## config.mk

```make
export PLATFORM = asap7
export DESIGN_NAME = adc_serial_receiver
export DESIGN_NICKNAME = d
export VERILOG_FILES = /design/src/rtl/adc_serial_receiver.sv
export SDC_FILE = /design/constraint.sdc
export NUM_CORES = 1
export LEC_CHECK = 0
export BUFFER_PORTS_ARGS = -buffer_cell BUFx4_ASAP7_75t_R
export CAP_MARGIN = 20
export CORE_MARGIN = 1
export CORE_UTILIZATION = 50
export CORNER = BC
export CTS_BUF_LIST = BUFx8_ASAP7_75t_R
export DETAILED_ROUTE_END_ITERATION = 10
export PLACE_DENSITY = 0.79
export SLEW_MARGIN = 40
export SYNTH_ARGS = -nofsm -noshare
export SYNTH_HDL_FRONTEND = slang
export SYNTH_SLANG_ARGS = --single-unit
```

## constraint.sdc

```tcl
# times in ps, capacitances in fF
create_clock -name SCLK -period 580 [get_ports SCLK]
set_input_delay 29 -clock SCLK [delete_from_list [all_inputs] [get_ports SCLK]]
set_output_delay 29 -clock SCLK [all_outputs]
set_load 10 [all_outputs]
```

## src/rtl/adc_serial_receiver.sv

```systemverilog
// Receive-side controller for a 16-bit SPI ADC frame (4 header bits + 12-bit sample, MSB first).
// Shifts one bit per SCLK rising edge while CS is low, then reports the raw frame and the sample in microvolts.
module adc_serial_receiver #(
    parameter logic [9:0] SCALE  = 10'd806,
    parameter int         N_BITS = 16
) (
    input  logic        SCLK,
    input  logic        reset,
    input  logic        CS,
    input  logic [15:0] datos,
    output logic        rx_done_tick,
    output logic [15:0] b_reg,
    output logic [21:0] data_Out
);

    typedef enum logic [1:0] {
        ST_IDLE,
        ST_DATA,
        ST_DONE,
        ST_WAIT
    } state_t;

    localparam logic [3:0] LAST_BIT = 4'(N_BITS - 1);

    state_t      r_state;
    state_t      w_state_next;
    logic [3:0]  r_n;
    logic [15:0] r_b_reg;
    logic [21:0] r_data_out;

    logic        w_bit;
    logic        w_shift;
    logic        w_last;
    logic [15:0] w_b_next;
    logic [21:0] w_product;

    // The emulated SDATA line presents datos MSB first: frame bit n is datos[15-n].
    assign w_bit     = datos[4'd15 - r_n];
    assign w_shift   = (r_state == ST_DATA) && !CS;
    assign w_last    = w_shift && (r_n == LAST_BIT);
    assign w_b_next  = {r_b_reg[14:0], w_bit};
    // Both operands widened to 22 bits so the full 12x10 product is kept.
    assign w_product = {10'd0, w_b_next[11:0]} * {12'd0, SCALE};

    // State register
    always_ff @(posedge SCLK or negedge reset) begin
        if (!reset) begin
            r_state <= ST_IDLE;
        end else begin
            // NOTE: sequential state uses non-blocking assignments so every register
            // samples pre-edge values regardless of process ordering.
            r_state <= w_state_next;
        end
    end

    // Next-state logic
    always_comb begin
        // NOTE: default assignment first so no path leaves the signal unassigned,
        // which would otherwise infer a latch.
        w_state_next = r_state;
        case (r_state)
            ST_IDLE: if (!CS) w_state_next = ST_DATA;
            ST_DATA: begin
                if (CS) begin
                    w_state_next = ST_IDLE;
                end else if (r_n == LAST_BIT) begin
                    w_state_next = ST_DONE;
                end
            end
            ST_DONE: w_state_next = CS ? ST_IDLE : ST_WAIT;
            ST_WAIT: if (CS) w_state_next = ST_IDLE;
            default: w_state_next = ST_IDLE;
        endcase
    end

    // Moore outputs
    always_comb begin
        rx_done_tick = (r_state == ST_DONE);
        b_reg        = r_b_reg;
        data_Out     = r_data_out;
    end

    // Bit counter, shift register and scaled sample
    always_ff @(posedge SCLK or negedge reset) begin
        if (!reset) begin
            r_n        <= 4'd0;
            r_b_reg    <= 16'd0;
            r_data_out <= 22'd0;
        end else begin
            if ((r_state == ST_IDLE) && !CS) begin
                r_n <= 4'd0;
            end else if (w_shift) begin
                r_n <= r_n + 4'd1;
            end

            if (w_shift) begin
                r_b_reg <= w_b_next;
            end

            if (w_last) begin
                r_data_out <= w_product;
            end
        end
    end

endmodule

```

# Yosys cells after proc, flatten, opt, wreduce, memory -nomap -nowiden
# Index checks and enable logic that the tools add are counted.
# op_classes
n_reduce_logical	7
n_addsub	2
eq_ne	7
order_cmp	1
n_mul	1
n_mux	10
# op_table
cell	count
$mul 12x9->21 const B	1
$mux 2	5
$mux 4	2
$pmux 2 s4	1
$lt 4x5->1 const B	1
$add 4x1->4 const B	1
$bmux 1 s4	1
$eq 2x2->1 const B	2
$eq 4x4->1 const B	1
$ne 2x2->1 const B	2
$sub 4x4->4 const A	1
$logic_and 1x1->1	3
$ne 3x2->1 const B	1
$reduce_and 3->1	1
$eq 2x1->1 const B	1
$logic_not 2->1	1
$reduce_bool 2->1	1
$logic_not 1->1	1
$mux 1	1
# totals
ff_bits	43
in_bits	19

# Logic depth before layout (Yosys ltp)
# Gate-level depths: netlist of run 1.
# depth
word_depth	4
mapped_depth	23
mapped_depth_nobuf	21

# Worst setup path after synthesis of run 1
# Ideal clock, no wire load.
# synth_path
path_type	register to register
startpoint	reg r_n[0]
endpoint	reg r_data_out[16] (netlist: data_Out[16])
path_stages_with_launch	21
t_arrival_ps	529.9
path_slack_ps	35.4
period_less_slack_ps	544.6
cell_sequence	DFFASRHQNx1 > BUFx2 > OA211x2 > OR3x1 > AND3x2 > OR2x2 > BUFx6f > XNOR2x2 > XNOR2x2 > FAx1 > INVx1 > FAx1 > FAx1 > INVx1 > OA22x2 > AO221x1 > OA211x2 > MAJx2 > MAJx2 > XNOR2x2 > AO21x1
# synth_via
elab_chain_cells	4
word_cells_on_any_way	6
# synth_rtl
element	line_no	text
start: declaration	27	logic [3:0] r_n;
start signal: assignment	93	r_n <= r_n + 4'd1;
$sub 4x4->4	38	assign w_bit = datos[4'd15 - r_n];
$bmux 1 s4	38	
$mux 1 (not written as such)	38	
$mul 12x9->21	43	assign w_product = {10'd0, w_b_next[11:0]} * {12'd0, SCALE};
end signal: assignment	101	r_data_out <= w_product;
end: declaration	29	logic [21:0] r_data_out;
# Several ways; a longest one is shown, not always the timed one. The select of a mux whose other input is x is not followed.
# A chain may end at the register's enable or synchronous reset.

# Worst setup path in the final report of run 1
# Ends and elaborated chain as after synthesis.

==> results.yml, run 1 <==
outcome:
  status: "completed"
synthesis:
  yosys.area_share.xor_xnor_pct: 11.5
  yosys.area.top_type_share_pct: 24.8
  synth_cell_types: 44
  synth-seq-cells: 43
  syn_avg_cell_area_um2: 0.125
  synth-simple-area-share_pct: 23.6
  synth_top_flop_cell: "DFFASRHQNx1"
  synthArstFlopShare_pct: 100
  synth_fa_ha_area_share_pct: 7.30
  synth_comb_area_leader: "simple AND/OR/NAND/NOR gates"
  synthTopCellsByArea: "DFFASRHQNx1 25%, XNOR2x2 9.8%, NAND2x1 6.7%, FAx1 5.9%, OA21x2 5.4%"
  synth_compound_area_share_pct: 23.4
  yosys.area.top_type: "DFFASRHQNx1"
  syn_area_um2: 65.7
  syn_inst: 525
  yosysSeqAreaShare_pct: 24.8
  ys_warn_count: 1
hold_path:
  hold_path_class: "in -> reg"
place:
  hpwlAfterDp_um: 966
  io_buffers: 56
  gp_congestion: 0.575
  dp.cells: 683
cts:
  htreeDepth: 2
  post_cts_resized: 0
  tritoncts: "done"
  cts.sinks: 43
  cts_buffer_depth: 2
  clk_latency_ps: 38
  cts_buffers: 5
  clk_pin_slew_ps: 14
  clock-root-buffer: "BUFx8"
flow_run:
  maxCapViolCount: 0
detailed_routing:
  post-route-drc-count: 0
  viasPerCell: 6.74
  routedWlPerCell_um: 1.77
  drt_wl_total_mm: 1.22
  first_iter_violations: 80
  dr.pass1.iters: 4
  routed-via-count: 4665
  drtAntennaViolNets: 0
timing:
  slew_viol_final: 0
  maxSlewHeadroom_pct: 62.0
  setup_violations: 0
  period_share_pct: 95.2
  period_needed_ps: 552
  max_freq_ghz: 1.81
  hold_violations: 0
  skew_ps: 2.62
  rsz0062_at_grt: "no"
  worst_pin_slew_ps: 122
  setup_tns_ps: 0
layout:
  largest_reg_flops: 21
  syn_to_final_growth_pct: 14.5
  drive_gt1_share_pct: 41.1
  layout.cells.non_filler: 692
  antennaDiodeCount: 0
  fin_util_pct: 58.2
  fin_nets: 645
floorplan:
  row_count: 42
  io_pins: 58
  start_util_pct: 50.9
  die_w_um: 13.5
  dieArea_um2: 181
  dieHeight_um: 13.5
  fp.coreArea_um2: 129
critical_path:
  r2r_slack_ps: 28
  cp-start-kind: "register"
  path_max_fanout: 22
  critPathKind: "reg -> reg"
  cp.required_ps: 603
  end_kind: "register"
  critical_path_arrival_ps: 576
grt:
  grt_pass1_wl_mm: 2.05
  grt_use_m4_pct: 2.25
  overflow: 0
  grt_use_m2_pct: 19.1
  grt_usage_pct: 8.60
  first_global_vias: 4464
  grt-busiest-layer: "M2"
  m3_usage_pct: 18.0
  grt_max_degree: 44
pwr:
  powerDensity_nw_per_um2: 21600
  p_leak_nw: 47.1
  peakVddDrop_uv: 7430
## worst max-delay path, stage by stage, from the launching register on
cell	delay, ps
DFFASRHQNx1	39
BUFx3	30
NAND2x1	16
OA211x2	22
OR3x1	12
AND3x2	24
OR2x2	26
XNOR2x2	29
XNOR2x2	27
FAx1	27
INVx1	13
FAx1	57
BUFx3	22
FAx1	18
INVx1	17
OA22x2	24
AO221x1	20
OA211x2	28
MAJx2	21
MAJx2	25
XNOR2x2	22
AO21x1	13
## cells by family after synthesis
logic type / Yosys count
AND/OR/NAND/NOR: 167
XOR/XNOR: 47
buffers and inverters: 108
AO/OA/AOI/OAI: 132
other: 2
adder cells (fa/ha/maj): 26
flip-flops: 43
## Yosys cell counts (8+ instances only)
cell type and instances:
AND3x1 9, XNOR2x2 40, OAI21x1 10, FAx1 19
OR3x1 22, BUFx3 8, AO21x1 35, OA21x2 35
NAND2x1 50, NOR2x1 18, OA211x2 16, INVx1 67
DFFASRHQNx1 43, OR2x2 15, BUFx2 24, AND2x2 32
## area by class of cell
| type | instances | area, um^2 |
|---|---|---|
| flip-flops and latches | 43 | 16.3 |
| inverters | 74 | 3.35 |
| multi-input cells | 372 | 43.2 |
| well taps | 84 | 2.45 |
| tie cells | 44 | 1.92 |
| repair buffers | 67 | 6.85 |
| fillers | 707 | 54.0 |
| clock inverters | 3 | 0.233 |
| clock buffers | 5 | 0.875 |
## layout by cell type, fill, tap and decap left out, drive strengths merged, types with 3 or more instances in the layout
| cell type | instances |
|---|---|
| AND3 | 11 |
| TIEHI | 43 |
| OAI21 | 10 |
| XOR2 | 7 |
| BUF | 72 |
| OA21 | 35 |
| DFFASRHQN | 43 |
| MAJ | 7 |
| AO221 | 3 |
| AO22 | 6 |
| OA31 | 4 |
| OR3 | 22 |
| OR5 | 3 |
| AO21 | 35 |
| OA211 | 16 |
| OR2 | 15 |
| NOR2 | 18 |
| NAND2 | 50 |
| AO31 | 3 |
| INV | 77 |
| AND2 | 32 |
| AND4 | 4 |
| XNOR2 | 40 |
| AOI21 | 7 |
| OR4 | 5 |
| FA | 19 |
| NOR3 | 5 |
| OA22 | 3 |
## path summary, 6_finish.rpt
check / start / cells after the start / endpoint
setup / recovery: r_n[0] / 21 / data_Out[16]
hold / removal: CS / 2 / r_state[1]
setup reg to reg: r_n[0] / 21 / data_Out[16]
hold reg to reg: data_Out[15] / 1 / data_Out[15]
max in group asynchronous: reset / 1 / data_Out[15]
min in group asynchronous: reset / 1 / r_n[0]
## metal layers
metal | vias up | wire (um)
M1 | 1807 | -
M2 | 2577 | 466
M3 | 244 | 617
M4 | 37 | 100
M5 | 0 | 38
M6 | 0 | 0
M7 | - | 0
## through the flow
step / instance area [um^2] / power (mW) / worst slack [ps] / hold slack, ps
2_1_floorplan: 67.5 / 1.42 / 35.4 / 12.1
3_3_place_gp: 73.6 / 1.51 / 25.6 / 38.1
3_5_place_dp: 74.0 / 1.53 / 11.6 / 38.6
4_1_cts: 75.1 / 1.61 / 7.75 / 1.23
5_1_grt: 75.2 / 1.69 / 6.93 / 1.23
6_report: 75.2 / 1.62 / 27.8 / 2.58
## where the power goes
part           switching, mW  total [mW]  internal (mW)  leakage, nW
sequential            0.0239       0.132          0.108         5.04
clock                 0.0432      0.0852         0.0420        0.924
combinational          0.670        1.41          0.736         41.2
total                  0.737        1.62          0.886         47.1
## timing repair
item                       in CTS  in global routing
hold buffers                    0                  0
setup buffers                   0                  1
setup endpoints to repair       0                  3
No activity file was read; power rests on OpenSTA's default activity.
==> run 2: changes to the inputs <==
CORE_UTILIZATION = 60   (was 50)
CTS_CLUSTER_DIAMETER = 25   (was not set)
PLACE_DENSITY = 0.9   (was 0.79)
==> results.yml, run 2 (synthesized netlist as in run 1, its figures left out) <==
outcome:
  status: "completed"
layout:
  layout.cells.non_filler: 683
  fin_nets: 644
  final_common_cell: "INVx1"
  largest_reg_flops: 21
  fillers: 543
  antennaDiodeCount: 0
  syn_to_final_growth_pct: 13.9
  fin_util_pct: 70.0
  drive_gt1_share_pct: 41.0
  final_cell_mix: "67 x INVx1, 56 x BUFx4, 50 x NAND2x1"
timing:
  period_share_pct: 95.7
  worst_pin_slew_ps: 118
  max_freq_ghz: 1.80
  period_needed_ps: 555
  setup_tns_ps: 0
  hold_violations: 0
  slew_viol_final: 0
  rsz0062_at_grt: "no"
  maxSlewHeadroom_pct: 63.2
  skew_ps: 2.57
  setup_violations: 0
critical_path:
  crit_path_start: "r_n[0]"
  endpoint: "data_Out[19]"
  critical_path_arrival_ps: 588
  cp.required_ps: 613
  end_kind: "register"
  critPathKind: "reg -> reg"
  r2r-start: "r_n[0]"
  cp-start-kind: "register"
  r2r_slack_ps: 25
  rr_worst_depth: 19
  path_max_fanout: 22
  r2r_end: "data_Out[19]"
hold_path:
  hold_path_class: "in -> async"
place:
  io_buffers: 56
  hpwlAfterDp_um: 956
  dp.cells: 674
  gp_congestion: 0.572
grt:
  grt_max_degree: 44
  grt-busiest-layer: "M2"
  first_global_vias: 4497
  grt_use_m2_pct: 22.6
  overflow: 0
  m3_usage_pct: 20.8
  grt_usage_pct: 9.93
  grt_use_m4_pct: 2.77
  grt_pass1_wl_mm: 2.04
cts:
  clk_latency_ps: 38
  cts.sinks: 43
  cts_buffers: 5
  cts_buffer_depth: 2
  clock-root-buffer: "BUFx8"
  htreeDepth: 2
  clk_pin_slew_ps: 16
  tritoncts: "done"
  holdBufCountCts: 0
detailed_routing:
  routedWlPerCell_um: 1.79
  dr.pass1.iters: 3
  drt_wl_total_mm: 1.22
  routed-via-count: 4829
  drtAntennaViolNets: 0
  viasPerCell: 7.07
  first_iter_violations: 147
  post-route-drc-count: 0
floorplan:
  fp.coreArea_um2: 107
  io_pins: 58
  row_count: 38
  start_util_pct: 61.5
  dieArea_um2: 155
  die_w_um: 12.5
  dieHeight_um: 12.5
pwr:
  peakVddDrop_uv: 13800
  p_int_mw: 0.885
  p_comb_share_pct: 86.7
  pwr-share-seq_pct: 8.0
  p_leak_nw: 47.0
  switching_share_pct: 45.7
  p_switching_mw: 0.745
  powerDensity_nw_per_um2: 21800
  clkPwrFrac_pct: 5.3
flow_run:
  maxCapViolCount: 0
run 2: cell count changes in the layout (fill, tap and decap cells not counted), sizes merged:
cell  delta
BUF      -1
run 2: final cells by class:
class | count | area [um^2] | share of cell area (%)
clock inverters | 3 | 0.233 | 0.312
multi-input cells | 372 | 43.2 | 57.8
tie cells | 44 | 1.92 | 2.57
inverters | 74 | 3.35 | 4.48
repair buffers | 66 | 6.71 | 8.96
flip-flops and latches | 43 | 16.3 | 21.8
clock buffers | 5 | 0.875 | 1.17
well taps | 76 | 2.22 | 2.96
run 2: what timing repair did:
| item | in CTS | in global routing |
|---|---|---|
| hold endpoints to repair | 0 | 0 |
| setup endpoints to repair | 0 | 3 |
| setup buffers | 0 | 1 |
| resized for setup | 0 | 0 |
run 2: power groups by stage:
stage	registers, mW	clock network, mW	logic [mW]
floorplan	0.116	0	1.31
global placement	0.133	0	1.37
detailed placement	0.133	0	1.39
CTS	0.131	0.0867	1.40
global route	0.132	0.0892	1.46
finish	0.131	0.0859	1.41
run 2: worst min path at each step:
stage | start | endpoint
after CTS | CS | r_state[1]
after global placement | data_Out[15] | data_Out[15]
after global routing | CS | r_state[1]
after detailed placement | data_Out[15] | data_Out[15]
final | reset | r_n[1]
after floorplan | reset | b_reg[0]
run 2: metrics by stage:
stage	area, um^2	hold WS, ps	total power, mW	worst slack, ps
after floorplan	67.5	12.1	1.42	35.4
after CTS	74.8	2.75	1.61	11.5
after global routing	74.8	3.01	1.68	13.6
after global placement	73.4	38.2	1.50	27.0
after detailed placement	73.6	39.4	1.53	13.8
final	74.8	1.32	1.63	24.9
run 2: layer usage:
metal	vias up	wire length, um
M1	1805	-
M2	2700	424
M3	287	632
M4	37	133
M5	0	30
M6	0	0
M7	-	0
run 2: worst max-delay path, cell delays in order, from the launching register on:
cell and delay (ps):
DFFASRHQNx1 40, BUFx3 29, NAND2x1 16, OA211x2 21, OR3x1 12, AND3x2 25
OR2x2 26, AND2x2 21, XNOR2x2 24, XNOR2x2 27, FAx1 41, FAx1 83
AO22x1 31, AO21x1 19, AND3x1 16, OR2x2 21, OA211x2 28, OR2x2 19
AO221x1 20, OA211x2 25
==> run 3: changes to the inputs <==
CORE_MARGIN = 2.5   (was 1)
CORE_UTILIZATION = 50   (was 60)
PLACE_DENSITY = 0.79   (was 0.9)
==> results.yml, run 3 (synthesized netlist as in run 1, its figures left out) <==
timing:
  skew_ps: 3.18
  period_share_pct: 95.2
  setup_violations: 0
  max_freq_ghz: 1.81
  rsz0062_at_grt: "no"
  holdWs_ps: 1.92
  period_needed_ps: 552
  maxSlewHeadroom_pct: 63.1
  slew_viol_final: 0
  setup_tns_ps: 0
  worst_pin_slew_ps: 118
  hold_violations: 0
critical_path:
  path_max_fanout: 22
  cp.required_ps: 612
  end_kind: "register"
  cp-start-kind: "register"
  path_cells: "BUFx3 > NAND2x1 > OA211x2 > OR3x1 > AND3x2 > OR2x2 > AND2x2 > XNOR2x2 > XNOR2x2 > FAx1 > FAx1 > AO22x1 > AO21x1 > AND3x1 > OR2x2 > OA211x2 > OR2x2 > AO221x1 > OA211x2"
  r2r_end: "data_Out[19]"
  cp_slowest_cell: "FAx1"
  critical_path_arrival_ps: 585
  crit_path_start: "r_n[0]"
  critPathKind: "reg -> reg"
  cp_top_family: "simple AND/OR/NAND/NOR gates"
  r2r-start: "r_n[0]"
  r2r_slack_ps: 28
  max_stage_delay_ps: 82
  rr_worst_depth: 19
  crit_buf_inv: 1
detailed_routing:
  post-route-drc-count: 0
  routedWlPerCell_um: 1.90
  drt_wl_total_mm: 1.31
  drtAntennaViolNets: 0
  routed-via-count: 4723
  first_iter_violations: 100
  viasPerCell: 6.85
  dr.pass1.iters: 4
cts:
  cts_buffer_depth: 2
  cts_buffers: 5
  cts.sinks: 43
  clk_pin_slew_ps: 14
  clk_latency_ps: 38
  cts_setup_buffers: 0
  holdBufCountCts: 0
  tritoncts: "done"
  post_cts_resized: 0
  clock-root-buffer: "BUFx8"
  htreeDepth: 2
grt:
  grt_pass1_wl_mm: 2.16
  grt_usage_pct: 5.97
  overflow: 0
  first_global_vias: 4368
  grt_max_degree: 44
floorplan:
  row_count: 41
  start_util_pct: 52.1
  fp.coreArea_um2: 126
  io_pins: 58
  dieArea_um2: 271
  dieHeight_um: 16.5
  die_w_um: 16.5
layout:
  fillers: 657
  antennaDiodeCount: 0
  syn_to_final_growth_pct: 14.1
  drive_gt1_share_pct: 40.9
  final_common_cell: "INVx1"
  final_cell_mix: "68 x INVx1, 56 x BUFx4, 50 x NAND2x1"
  ff_latch_area_um2: 16.3
  largest_reg_flops: 21
  multi_input_area_um2: 43.2
  postLayoutCellArea_um2: 75.0
  fin_nets: 644
hold_path:
  hold_path_class: "in -> async"
place:
  gp_congestion: 0.555
  io_buffers: 56
  hpwlAfterDp_mm: 1.06
  dpl_cell_area_um2: 73.8
flow_run:
  maxCapViolCount: 0
pwr:
  peakVddDrop_uv: 8440
  powerDensity_nw_per_um2: 21700
  p_leak_nw: 47.0
  p_total_mw: 1.63
outcome:
  status: "completed"
## run 3: layer usage
| metal | up-vias | wire length [um] | share of wire, % | global-route usage (%) |
|---|---|---|---|---|
| M3 | 291 | 646 | 49 | 12.1 |
| M5 | 0 | 39 | 3.0 | 1.56 |
| M2 | 2595 | 479 | 37 | 13.4 |
| M4 | 34 | 146 | 11 | 1.94 |
| M1 | 1803 | - | - | - |
| M7 | - | 0 | 0 | 0 |
| M6 | 0 | 0 | 0 | 0 |
## run 3: power breakdown
part	total, mW	leakage, nW	internal (mW)	switching [mW]
clock network	0.0824	0.875	0.0412	0.0412
registers	0.133	5.04	0.108	0.0249
logic	1.41	41.0	0.736	0.674
## run 3: per-stage QoR
stage	cells	setup slack, ps	utilization [%]
finish	689	27.6	59.4
global route	689	10.1	59.4
CTS	688	11.3	59.4
detailed placement	680	14.4	58.5
global placement	678	25.9	58.3
floorplan	567	35.4	-
## run 3: worst max-delay path by stage
| stage | end | cells past startpoint | slack (ps) |
|---|---|---|---|
| finish | data_Out[19] | 19 | 28 |
| global route | data_Out[19] | 19 | 10 |
| CTS | data_Out[16] | 20 | 11 |
| detailed placement | data_Out[16] | 20 | 14 |
| global placement | data_Out[16] | 20 | 26 |
| floorplan | data_Out[16] | 20 | 35 |
## run 3: area by class of cell
class	instances	area share (%)
Clock buffer	5	1.17
Timing Repair Buffer	66	8.95
Multi-Input combinational cell	372	57.7
Clock inverter	3	0.253
Tap cell	82	3.19
Inverter	74	4.47
Tie cell	44	2.57
Sequential cell	43	21.7
